--- config.mk ---
export PLATFORM = asap7
export DESIGN_NAME = rtc_stopwatch_core
export DESIGN_NICKNAME = d
export VERILOG_FILES = /design/src/rtl/rtc_stopwatch_core.sv
export SDC_FILE = /design/constraint.sdc
export NUM_CORES = 1
export LEC_CHECK = 0
export ABC_AREA = 1
export BUFFER_PORTS_ARGS = -buffer_cell BUFx2_ASAP7_75t_R
export CAP_MARGIN = 20
export CORE_ASPECT_RATIO = 0.7
export CORE_UTILIZATION = 40
export CORNER = BC
export DETAILED_ROUTE_END_ITERATION = 7
export SYNTH_ARGS = -nofsm -noshare
export SYNTH_HDL_FRONTEND = slang
export SYNTH_SLANG_ARGS = --single-unit
export TNS_END_PERCENT = 100
--- constraint.sdc ---
# times in ps, capacitances in fF
create_clock -name sys_clk -period 260 [get_ports sys_clk]
set_input_delay 26 -clock sys_clk [delete_from_list [all_inputs] [get_ports sys_clk]]
set_output_delay 26 -clock sys_clk [all_outputs]
set_load 5 [all_outputs]
--- src/rtl/rtc_stopwatch_core.sv ---
// Single-button stopwatch: conditioned trigger drives an IDLE/RUN/HOLD controller,
// a 6-digit BCD hundredths counter and a multiplexed seven-segment display.
module rtc_stopwatch_core #(
  parameter int TICK_DIV        = 1_000_000,
  parameter int DEBOUNCE_CYCLES = 1_000_000,
  parameter int REFRESH_DIV     = 100_000
) (
  input  logic       sys_clk,
  input  logic       reset_n,
  input  logic       trigger_in,
  output logic [7:0] segments,
  output logic [7:0] digits
);

  localparam int TICK_W = $clog2(TICK_DIV + 1);
  localparam int DEB_W  = $clog2(DEBOUNCE_CYCLES + 1);
  localparam int REF_W  = $clog2(REFRESH_DIV + 1);
  localparam logic [TICK_W-1:0] TICK_LAST = TICK_W'(TICK_DIV - 1);
  localparam logic [DEB_W-1:0]  DEB_LAST  = DEB_W'(DEBOUNCE_CYCLES - 1);
  localparam logic [REF_W-1:0]  REF_LAST  = REF_W'(REFRESH_DIV - 1);

  typedef enum logic [1:0] {IDLE, RUN, HOLD} state_t;

  logic              trig_p0, trig_p1;
  logic              deb_level, deb_prev, press;
  logic [DEB_W-1:0]  deb_cnt;
  state_t            state, state_next;
  logic              count_init, count_enb, latch_count;
  logic [TICK_W-1:0] tick_cnt;
  logic              base_tick;
  logic [23:0]       count, latched, shown;
  logic [REF_W-1:0]  refresh_cnt;
  logic [2:0]        scan_idx;
  logic [3:0]        nibble;

  function automatic logic [23:0] bcd_inc(input logic [23:0] v);
    logic [23:0] r;
    logic        carry;
    r     = v;
    carry = 1'b1;
    for (int i = 0; i < 6; i++) begin
      if (carry) begin
        if (r[4*i +: 4] == 4'd9) begin
          r[4*i +: 4] = 4'd0;
        end else begin
          r[4*i +: 4] = r[4*i +: 4] + 4'd1;
          carry       = 1'b0;
        end
      end
    end
    return r;
  endfunction

  // Active-low {g,f,e,d,c,b,a}; non-decimal nibbles blank the digit.
  function automatic logic [6:0] seg_decode(input logic [3:0] d);
    case (d)
      4'd0:    return 7'h40;
      4'd1:    return 7'h79;
      4'd2:    return 7'h24;
      4'd3:    return 7'h30;
      4'd4:    return 7'h19;
      4'd5:    return 7'h12;
      4'd6:    return 7'h02;
      4'd7:    return 7'h78;
      4'd8:    return 7'h00;
      4'd9:    return 7'h10;
      default: return 7'h7F;
    endcase
  endfunction

  // Stage: 2-FF synchronizer
  always_ff @(posedge sys_clk or negedge reset_n) begin
    if (!reset_n) begin
      trig_p0 <= 1'b0;
      trig_p1 <= 1'b0;
    end else begin
      trig_p0 <= trigger_in;
      trig_p1 <= trig_p0;
    end
  end

  // Stage: debouncer, level flips after DEBOUNCE_CYCLES consecutive differing samples
  always_ff @(posedge sys_clk or negedge reset_n) begin
    if (!reset_n) begin
      deb_level <= 1'b0;
      deb_prev  <= 1'b0;
      deb_cnt   <= '0;
    end else begin
      deb_prev <= deb_level;
      if (trig_p1 == deb_level) begin
        deb_cnt <= '0;
      end else if (deb_cnt == DEB_LAST) begin
        deb_level <= trig_p1;
        deb_cnt   <= '0;
      end else begin
        deb_cnt <= deb_cnt + 1'b1;
      end
    end
  end

  assign press = deb_level & ~deb_prev;

  // Stage: control FSM
  always_ff @(posedge sys_clk or negedge reset_n) begin
    if (!reset_n) state <= IDLE;
    else          state <= state_next;
  end

  always_comb begin
    state_next  = state;
    count_init  = 1'b0;
    count_enb   = 1'b0;
    latch_count = 1'b0;
    case (state)
      IDLE, HOLD: begin
        if (press) begin
          count_init = 1'b1;
          state_next = RUN;
        end
      end
      RUN: begin
        // A press masks count_enb so a coincident tick is never applied.
        if (press) begin
          latch_count = 1'b1;
          state_next  = HOLD;
        end else begin
          count_enb = 1'b1;
        end
      end
      default: state_next = IDLE;
    endcase
  end

  // Stage: base-tick timer and BCD counter
  always_ff @(posedge sys_clk or negedge reset_n) begin
    if (!reset_n) begin
      tick_cnt <= '0;
      count    <= '0;
      latched  <= '0;
    end else begin
      if (count_init)     tick_cnt <= '0;
      else if (count_enb) tick_cnt <= (tick_cnt == TICK_LAST) ? '0 : tick_cnt + 1'b1;
      if (count_init)                  count <= '0;
      else if (base_tick && count_enb) count <= bcd_inc(count);
      if (latch_count) latched <= count;
    end
  end

  assign base_tick = count_enb && (tick_cnt == TICK_LAST);

  always_comb begin
    shown = '0;
    if (state == RUN)       shown = count;
    else if (state == HOLD) shown = latched;
    nibble = shown[{scan_idx, 2'b00} +: 4];
  end

  // Stage: scan adapter with registered outputs
  always_ff @(posedge sys_clk or negedge reset_n) begin
    if (!reset_n) begin
      refresh_cnt <= '0;
      scan_idx    <= 3'd0;
      segments    <= 8'hFF;
      digits      <= 8'hFF;
    end else begin
      if (refresh_cnt == REF_LAST) begin
        refresh_cnt <= '0;
        scan_idx    <= (scan_idx == 3'd5) ? 3'd0 : scan_idx + 3'd1;
      end else begin
        refresh_cnt <= refresh_cnt + 1'b1;
      end
      digits   <= ~(8'd1 << scan_idx);
      segments <= {scan_idx != 3'd2, seg_decode(nibble)};
    end
  end

endmodule

==> impl_metrics.tcl, run 1 <==
set metrics [dict create \
    crit_fanout 9 \
    multiInputGateArea_um2 55.6 \
    peakVddDrop_mv 3.75 \
    die_h_um 16.0 \
    crit_path_start_kind "flip-flop" \
    grt_pass1_vias 6416 \
    synth_top_area_cell "DFFASRHQNx1" \
    synth_area_um2 113 \
    die-area_um2 354 \
    clock_path_buffers 2 \
    crit_arrival_ps 293 \
    synth_top_area_share_pct 43.4 \
    row_count 51 \
    ys.flop_type "DFFASRHQNx1" \
    r2r_end "segments[0]" \
    die_x_um 22.1 \
    grt_max_degree 61 \
    dp_slack_ps -1.42 \
    vias_per_cell 6.59 \
    dr.pass1.iters 4 \
    worstSetupPathType "reg2reg" \
    synth-seq-cells 129 \
    maxSlewHeadroom_pct 66.4 \
    num-nets-final 1000 \
    r2r_slack_ps 17 \
    h-tree-depth 4 \
    antenna_cells 0 \
    power.density_nw_per_um2 9940 \
    layout-area-overhead-vs-synth_pct 15.1 \
    drc 0 \
    dp_hpwl_um 1490 \
    finalCriticalPeriod_ps 243 \
    rsz0062_at_grt "false" \
    gr-total-overflow 0 \
    synthArstFlopShare_pct 100 \
    nFillCells 1408 \
    ys_seq_area_share_pct 43.4 \
    reg2reg_from "scan_idx[0]" \
    root_buffer "BUFx4" \
    vias 7330 \
    cts_buffers 17 \
    finalHoldViolations 0 \
    wl_per_cell_um 1.83 \
    numPortBuffers 18 \
    finClkSkew_ps 5.28 \
    leakage_nw 67.1 \
    drt_iter0_markers 153 \
    cp.required_ps 309 \
    synth_warnings 1 \
    finalWirelength_um 2040 \
    worst_slew_pin_slew_ps 108 \
    power_mw 1.29 \
    avgSynthCellArea_um2 0.138 \
    hold_class "in2async" \
    max_freq_ghz 4.11 \
    cts.sinks 129 \
    cts_resized 0 \
    regArea_um2 48.9 \
    routabilityCongestion 0.552 \
    syn_inst 813 \
    rr_worst_depth 8 \
    outcome "complete, no violations" \
    io_pins 19 \
    final_max_slew_viol_count 0 \
    setup_viol 0 \
    synth_area_leaders "DFFASRHQNx1 43%, NAND2x1 8.4%, NOR2x1 8.2%" \
    clkTransAtPathRegs_ps 12 \
    fin_crit_sh_pct 93.6 \
    insertion_delay_ps 64 \
    ant_nets 0 \
    start_util_pct 40.9 \
    final_cells 1112 \
    fin_ws_ps 16.6 \
    synth.distinct_cells 40 \
    coreArea_um2 275 \
    cts_tree "done" \
    crit_path_end_kind "flip-flop" \
    track_usage_pct 7.23 \
    place_inst 1069 \
    drv_cap 0 \
    grt_pass1_wl_um 3290 \
    drive_gt1_share_pct 18.0 \
]
[worst max-delay path, cell delays in order (launching register included)]
cell and delay [ps]:
DFFASRHQNx1 63, NAND2x1 17, INVx2 26, OAI21x1 22, NAND3x1 19, OAI21x1 21, NAND2x1 18, NAND2x1 12
XOR2x2 26
[kinds of logic (layout without fill, tap and decap cells)]
family | Yosys count | after routing | synth area share [%]
simple gates | 356 | 356 | 30.8
compound gates | 153 | 153 | 14.8
buf+inv | 147 | 216 | 7.11
flops | 129 | 129 | 43.4
xor+xnor | 27 | 27 | 3.85
other cells | 1 | 129 | 0.0389
[Yosys cell counts (2+ instances only)]
cell	number
DFFASRHQNx1	129
INVx1	117
NAND2x1	108
NOR2x1	105
AO21x1	51
OAI21x1	49
AND3x1	40
AOI21x1	24
XOR2x2	24
AND2x2	22
NAND3x1	22
AND4x1	17
OA21x2	15
OR4x1	11
BUFx2	10
NAND2x2	7
NOR3x1	7
BUFx6f	6
OAI22x1	6
OR2x2	5
INVx2	4
NOR2x2	4
AND5x1	3
AOI211x1	3
BUFx3	3
INVx4	3
XNOR2x2	3
AO32x1	2
INVx3	2
[layer usage]
layer	track usage (%)	routed length, um	up-vias
M3	11.6	854	284
M2	20.7	1000	4166
M7	0	0	-
M1	-	-	2852
M6	0	0	0
M4	2.22	153	28
M5	1.37	25	0
[worst max path at each step]
stage,startpoint,end,cells after the start
2_1_floorplan,state[1],segments[0],11
3_3_place_gp,state[0],count[1],8
3_5_place_dp,state[0],count[1],8
4_1_cts,state[0],segments[0],9
5_1_grt,scan_idx[0],segments[0],8
6_report,scan_idx[0],segments[0],8
[what timing repair did]
action	CTS	global route
setup buffers	2	1
setup endpoints to repair	10	1
hold buffers	5	2
pin swaps	1	1
endpoints found under the hold margin	28	18
[sequential cells by signal, indices dropped and copies added (netlist names), 2 cells and up]
signal	flops
count	24
latched	24
deb_cnt	20
tick_cnt	20
refresh_cnt	17
segments	8
digits	7
scan_idx	3
state	2
[power breakdown]
group	internal (mW)	switching [mW]	leakage [nW]	total, mW
clock	0.456	0.352	4.63	0.808
sequential	0.430	0.00151	13.2	0.432
combinational	0.00993	0.0383	49.2	0.0483
[cells in the final DEF (no fill, tap or decap), drive strengths merged]
cell,instances
INV,137
DFFASRHQN,129
TIEHI,129
NAND2,115
NOR2,109
BUF,78
AO21,51
OAI21,49
AND3,41
AOI21,24
XOR2,24
NAND3,23
AND2,22
AND4,18
OA21,15
OR4,11
NOR3,7
OAI22,6
OR2,5
AND5,3
XNOR2,3
AOI211,3
AO32,2
AOI22,1
OR5,1
OR3,1
AOI221,1
AO22,1
CKINVDC,1
[area by class of cell]
type,instances,share of cell area (%)
sequential,129,37.7
tap,102,2.30
multi-input combinational,536,42.9
tie,129,4.35
inverter,126,4.44
clock inverter,12,1.05
timing repair buffer,58,4.14
clock buffer,20,3.05
[through the flow]
step / TNS, ps / area [um2] / hold WS [ps] / util (%)
3_3_place_gp: 0 / 123 / 27.1 / 44.7
5_1_grt: 0 / 130 / 2.48 / 47.1
3_5_place_dp: -2.07 / 123 / 27.1 / 44.7
6_report: 0 / 130 / 4.85 / 47.1
2_1_floorplan: 0 / 118 / 0.208 / -
4_1_cts: 0 / 129 / 6.17 / 46.9
Note: power is estimated with default switching activity, not from simulation.
==> run 2: changes to the inputs <==
Clock period 260 ps to 220 ps, I/O delays scaled along.
==> run 2 against run 1 <==
  * Die area did not move
  * Critical endpoint unchanged
  * Final cell count rose by 6.4%
  * Critical path type unchanged
  * Core utilization increased by 2.6 points
  * Via count grew 3.9%
  * Maximum frequency rose by 8.0%
  * Sequential cell count unchanged
  * Global-route usage up 0.15 points
  * Clock-buffer cell count rose by 1
  * The run now ends with negative setup slack unresolved
  * First-iteration DRC count increased by 25%
  * Combinational power up 17%
==> impl_metrics.tcl, run 2 (synthesis gave the netlist of run 1 again) <==
set metrics [dict create \
    violations "negative setup slack" \
    root_buffer "BUFx4" \
    ant_nets 0 \
    gr-total-overflow 0 \
    final_cell_mix "129 x DFFASRHQNx1, 129 x TIEHIx1, 114 x INVx1" \
    drt_iter0_markers 191 \
    fin_ws_ps -5.45 \
    insertion_delay_ps 64 \
    power.density_nw_per_um2 10900 \
    finClkSkew_ps 5.44 \
    die_x_um 22.1 \
    leakage_nw 78.3 \
    worst_slew_pin_slew_ps 85.5 \
    vias 7618 \
    clock_path_buffers 2 \
    crit_path_end_kind "flip-flop" \
    rsz0062_at_grt "true" \
    fin_crit_sh_pct 102 \
    setup_viol 4 \
    cp.required_ps 268 \
    grt_pass1_vias 6594 \
    cts_buffers 17 \
    drive_gt1_share_pct 24.7 \
    peakVddDrop_mv 6.02 \
    nFillCells 1508 \
    layout-area-overhead-vs-synth_pct 21.4 \
    die_h_um 16.0 \
    crit_path_start_kind "flip-flop" \
    routabilityCongestion 0.564 \
    grt_max_degree 38 \
    coreArea_um2 275 \
    clkTransAtPathRegs_ps 12 \
    finalWirelength_um 2090 \
    vias_per_cell 6.44 \
    start_util_pct 40.9 \
    finalCriticalPeriod_ps 225 \
    track_usage_pct 7.38 \
    numPortBuffers 18 \
    io_pins 19 \
    largestRegisters "count: 24 flops, latched: 24 flops" \
    drv_cap 0 \
    dr.pass1.iters 3 \
    wl_per_cell_um 1.77 \
    dp_hpwl_um 1540 \
    final_max_slew_viol_count 0 \
    h-tree-depth 4 \
    regArea_um2 48.9 \
    dp_slack_ps -0.502 \
    crit_fanout 7 \
    hold_slack_ps 6.86 \
    row_count 51 \
    die-area_um2 354 \
    multiInputGateArea_um2 56.5 \
    outcome "complete, but fails checks" \
    cts.sinks 129 \
    grt_pass1_wl_um 3340 \
    cts_tree "done" \
    finalHoldViolations 0 \
    antenna_cells 0 \
    drc 0 \
    worstSetupPathType "reg2reg" \
    crit_arrival_ps 274 \
    maxSlewHeadroom_pct 73.3 \
    num-nets-final 1071 \
    hold_class "in2reg" \
    max_freq_ghz 4.44 \
]
run 2: changes by cell type in the layout (fill, tap and decap cells not counted), sizes merged:
cell,before,now
BUF,78,148
NOR2,109,110
CKINVDC,1,0
NAND2,115,116
run 2: worst max-delay path: stages (launching register included):
cell,delay (ps)
DFFASRHQNx1,52
BUFx6f,19
NAND2x2,9
BUFx6f,17
NOR2x2,8
OAI21x1,10
NAND3x1,16
OAI21x1,19
NAND2x1,18
NAND2x1,11
XOR2x2,25
run 2: cell type report:
class	count	share of cell area [%]
Inverter	126	4.27
Sequential cell	129	35.8
Tap cell	102	2.18
Timing Repair Buffer	127	8.67
Clock inverter	11	0.694
Multi-Input combinational cell	538	41.4
Tie cell	129	4.13
Clock buffer	21	2.91
run 2: final timing paths:
path | cells after the start | to | start | slack, ps
max | 10 | segments[0] | state[0] | -5
min | 5 | trig_p0 | trigger_in | 7
max reg2reg | 10 | segments[0] | state[0] | -5
min reg2reg | 1 | trig_p1 | trig_p0 | 32
max in group asynchronous | 5 | scan_idx[0] | reset_n | 154
min in group asynchronous | 4 | digits[1] | reset_n | 8
run 2: power by group:
part           switching [mW]  internal (mW)  leakage [nW]
Sequential            0.00153          0.509          13.2
Clock                   0.397          0.532          4.45
Combinational          0.0454         0.0110          60.6
run 2: per-layer routing:
layer | part of all wire [%] | track usage (%) | vias up | wire [um]
M1 | - | - | 2996 | -
M2 | 49 | 20.8 | 4307 | 1020
M3 | 43 | 12.0 | 286 | 892
M4 | 7.1 | 2.33 | 29 | 148
M5 | 1.2 | 1.53 | 0 | 26
M6 | 0 | 0 | 0 | 0
M7 | 0 | 0 | - | 0
run 2: per-stage QoR:
| stage | TNS (ps) | util [%] | std cells | instance area [um2] | power, mW |
|---|---|---|---|---|---|
| after floorplan | -157 | - | 941 | 119 | 0.550 |
| after global placement | -1.13 | 46.8 | 1124 | 129 | 0.576 |
| after detailed placement | -0.586 | 46.8 | 1124 | 129 | 0.576 |
| after CTS | -13.3 | 49.2 | 1173 | 135 | 1.51 |
| after global routing | -57.3 | 49.7 | 1183 | 137 | 1.55 |
| final | -11.7 | 49.7 | 1183 | 137 | 1.50 |
run 2: what timing repair did:
item | in CTS | in global routing
resized for setup | 2 | 13
hold buffers | 8 | 0
gates cloned | 1 | 1
setup endpoints to repair | 11 | 22
pin swaps | 2 | 12
setup buffers | 8 | 9
endpoints found under the hold margin | 38 | 0
==> run 3: changes to the inputs <==
Settings changed: REMOVE_ABC_BUFFERS set to 1.
==> run 3 against run 2 <==
  * Core utilization grew 0.34 points
  * Clock skew shrank 0.78 ps
  * Hold slack lost 0.40 ps
  * Non-clock buffer count grew 9
  * Wire length shrank 1.4%
  * The run still ends with negative setup slack unresolved
  * Clock-buffer cell count grew 1
==> impl_metrics.tcl, run 3 (synthesis gave the netlist of run 1 again) <==
set metrics [dict create \
    critPathTopFamily "simple AND/OR/NAND/NOR gates" \
    dp_slack_ps -6.13 \
    vias 7573 \
    p_int_mw 1.10 \
    clock_path_buffers 2 \
    grt_pass1_wl_um 3400 \
    die_x_um 22.1 \
    m2_length_um 994 \
    crit_path_start_kind "flip-flop" \
    violations "negative setup slack" \
    rsz0062_at_grt "true" \
    critPathSlowestCell "DFFASRHQNx1" \
    fin_tns_setup_ps -1.26 \
    path_cells "BUFx3 > NOR2x2 > BUFx6f > AOI21x1 > NAND2x1 > NAND2x1 > OAI21x1 > NAND2x2 > NAND2x2 > NAND2x1 > XOR2x2" \
    clkPwrFrac_pct 63.2 \
    drt_iter0_markers 123 \
    io_pins 19 \
    dp_hpwl_um 1540 \
    dr_wl_m4_um 141 \
    cp.required_ps 268 \
    num-nets-final 1079 \
    worst_slew_pin_slew_ps 110 \
    cts.sinks 129 \
    max_freq_ghz 4.52 \
    cts_tree "done" \
    drv_cap 0 \
    combPwrFrac_pct 3.7 \
    coreArea_um2 275 \
    worst-path-buf-inv 2 \
    die_h_um 16.0 \
    finalHoldViolations 0 \
    drc 0 \
    final_max_slew_viol_count 0 \
    finalWirelength_um 2060 \
    wl_per_cell_um 1.73 \
    setup_viol 2 \
    drive_gt1_share_pct 25.0 \
    fin_crit_sh_pct 101 \
    fin_ws_ps -1.10 \
    track_usage_pct 7.40 \
    antenna_cells 0 \
    switching_power_mw 0.445 \
    seqPwrFrac_pct 33.1 \
    cts_buffers 17 \
    routabilityCongestion 0.559 \
    crit_fanout 5 \
    critPathMostFrequentCell "NAND2x1" \
    die-area_um2 354 \
    peakVddDrop_mv 5.14 \
    numPortBuffers 18 \
    leakage_nw 79.6 \
    finalCriticalPeriod_ps 221 \
    gr-total-overflow 0 \
    grt_pass1_vias 6984 \
    clkTransAtPathRegs_ps 12 \
    hold_class "in2reg" \
    grt_max_degree 54 \
    largestRegisters "count: 24 flops, latched: 24 flops" \
    crit_arrival_ps 269 \
    final_cell_mix "129 x DFFASRHQNx1, 129 x TIEHIx1, 115 x INVx1" \
    insertion_delay_ps 63 \
    ant_nets 0 \
    root_buffer "BUFx4" \
    layout-area-overhead-vs-synth_pct 22.2 \
    finClkSkew_ps 4.65 \
    cpPeakStageDelay_ps 54 \
    maxSlewHeadroom_pct 65.6 \
    wl_m3_um 898 \
    crit_path_end_kind "flip-flop" \
    worstSetupPathType "reg2reg" \
    h-tree-depth 4 \
    vias_per_cell 6.36 \
    outcome "complete, but fails checks" \
    row_count 51 \
    netSwitchingFraction_pct 28.8 \
    dr.pass1.iters 3 \
    power.density_nw_per_um2 11200 \
    start_util_pct 40.9 \
]
==> run 3: per-stage QoR <==
step	utilization (%)	std cells	power, mW	hold WS, ps	cell area [um2]
final	50.0	1191	1.54	6.45	138
after global routing	50.0	1191	1.59	3.17	138
after CTS	49.6	1185	1.56	3.18	136
after detailed placement	47.1	1137	0.576	23.2	130
after global placement	47.1	1137	0.576	23.1	130
after floorplan	-	920	0.550	-3.79	116
==> run 3: worst paths after layout <==
check	endpoint	depth (start not counted)	slack, ps	startpoint
worst min register to register	trig_p1	1	29	trig_p0
worst max register to register	segments[0]	11	-1	state[0]
worst max-delay path	segments[0]	11	-1	state[0]
min in group asynchronous	count[7]	5	8	reset_n
worst min-delay path	trig_p0	5	6	trigger_in
max in group asynchronous	digits[0]	5	149	reset_n
==> run 3: power groups by stage <==
| stage | combinational (mW) | clock, mW | sequential [mW] |
|---|---|---|---|
| after floorplan | 0.0270 | 0 | 0.523 |
| after global placement | 0.0533 | 0 | 0.522 |
| after detailed placement | 0.0533 | 0 | 0.522 |
| after CTS | 0.0563 | 0.991 | 0.511 |
| after global routing | 0.0617 | 1.02 | 0.510 |
| final | 0.0567 | 0.975 | 0.511 |
==> run 3: final cells by class <==
| cell class | count | area, um2 |
|---|---|---|
| Clock inverter | 10 | 0.875 |
| Tie cell | 129 | 5.64 |
| Multi-Input combinational cell | 537 | 56.2 |
| Inverter | 126 | 5.79 |
| Tap cell | 102 | 2.97 |
| Sequential cell | 129 | 48.9 |
| Timing Repair Buffer | 136 | 12.8 |
| Fill cell | 1445 | 138 |
| Clock buffer | 22 | 4.36 |
==> run 3: layer usage <==
| layer | global-route usage, % | vias up | share of wire [%] |
|---|---|---|---|
| M5 | 1.28 | 0 | 1.1 |
| M4 | 2.23 | 23 | 6.9 |
| M7 | 0 | - | 0 |
| M3 | 12.7 | 266 | 44 |
| M2 | 20.3 | 4273 | 48 |
| M1 | - | 3011 | - |
| M6 | 0 | 0 | 0 |
==> run 3: repair_timing <==
item                                   4_1_cts  5_1_grt
resized for setup                            5       10
hold buffers                                 8        0
gates cloned                                 0        1
pin swaps                                    5       15
endpoints found under the hold margin       71        0
setup endpoints to repair                   18       25
setup buffers                                8        6
==> run 3: worst register-to-register path, stage by stage, from the launching register on <==
cell and delay [ps]:
DFFASRHQNx1 54, BUFx3 22, NOR2x2 14, BUFx6f 18, AOI21x1 9, NAND2x1 11, NAND2x1 8, OAI21x1 13
NAND2x2 12, NAND2x2 12, NAND2x1 10, XOR2x2 25
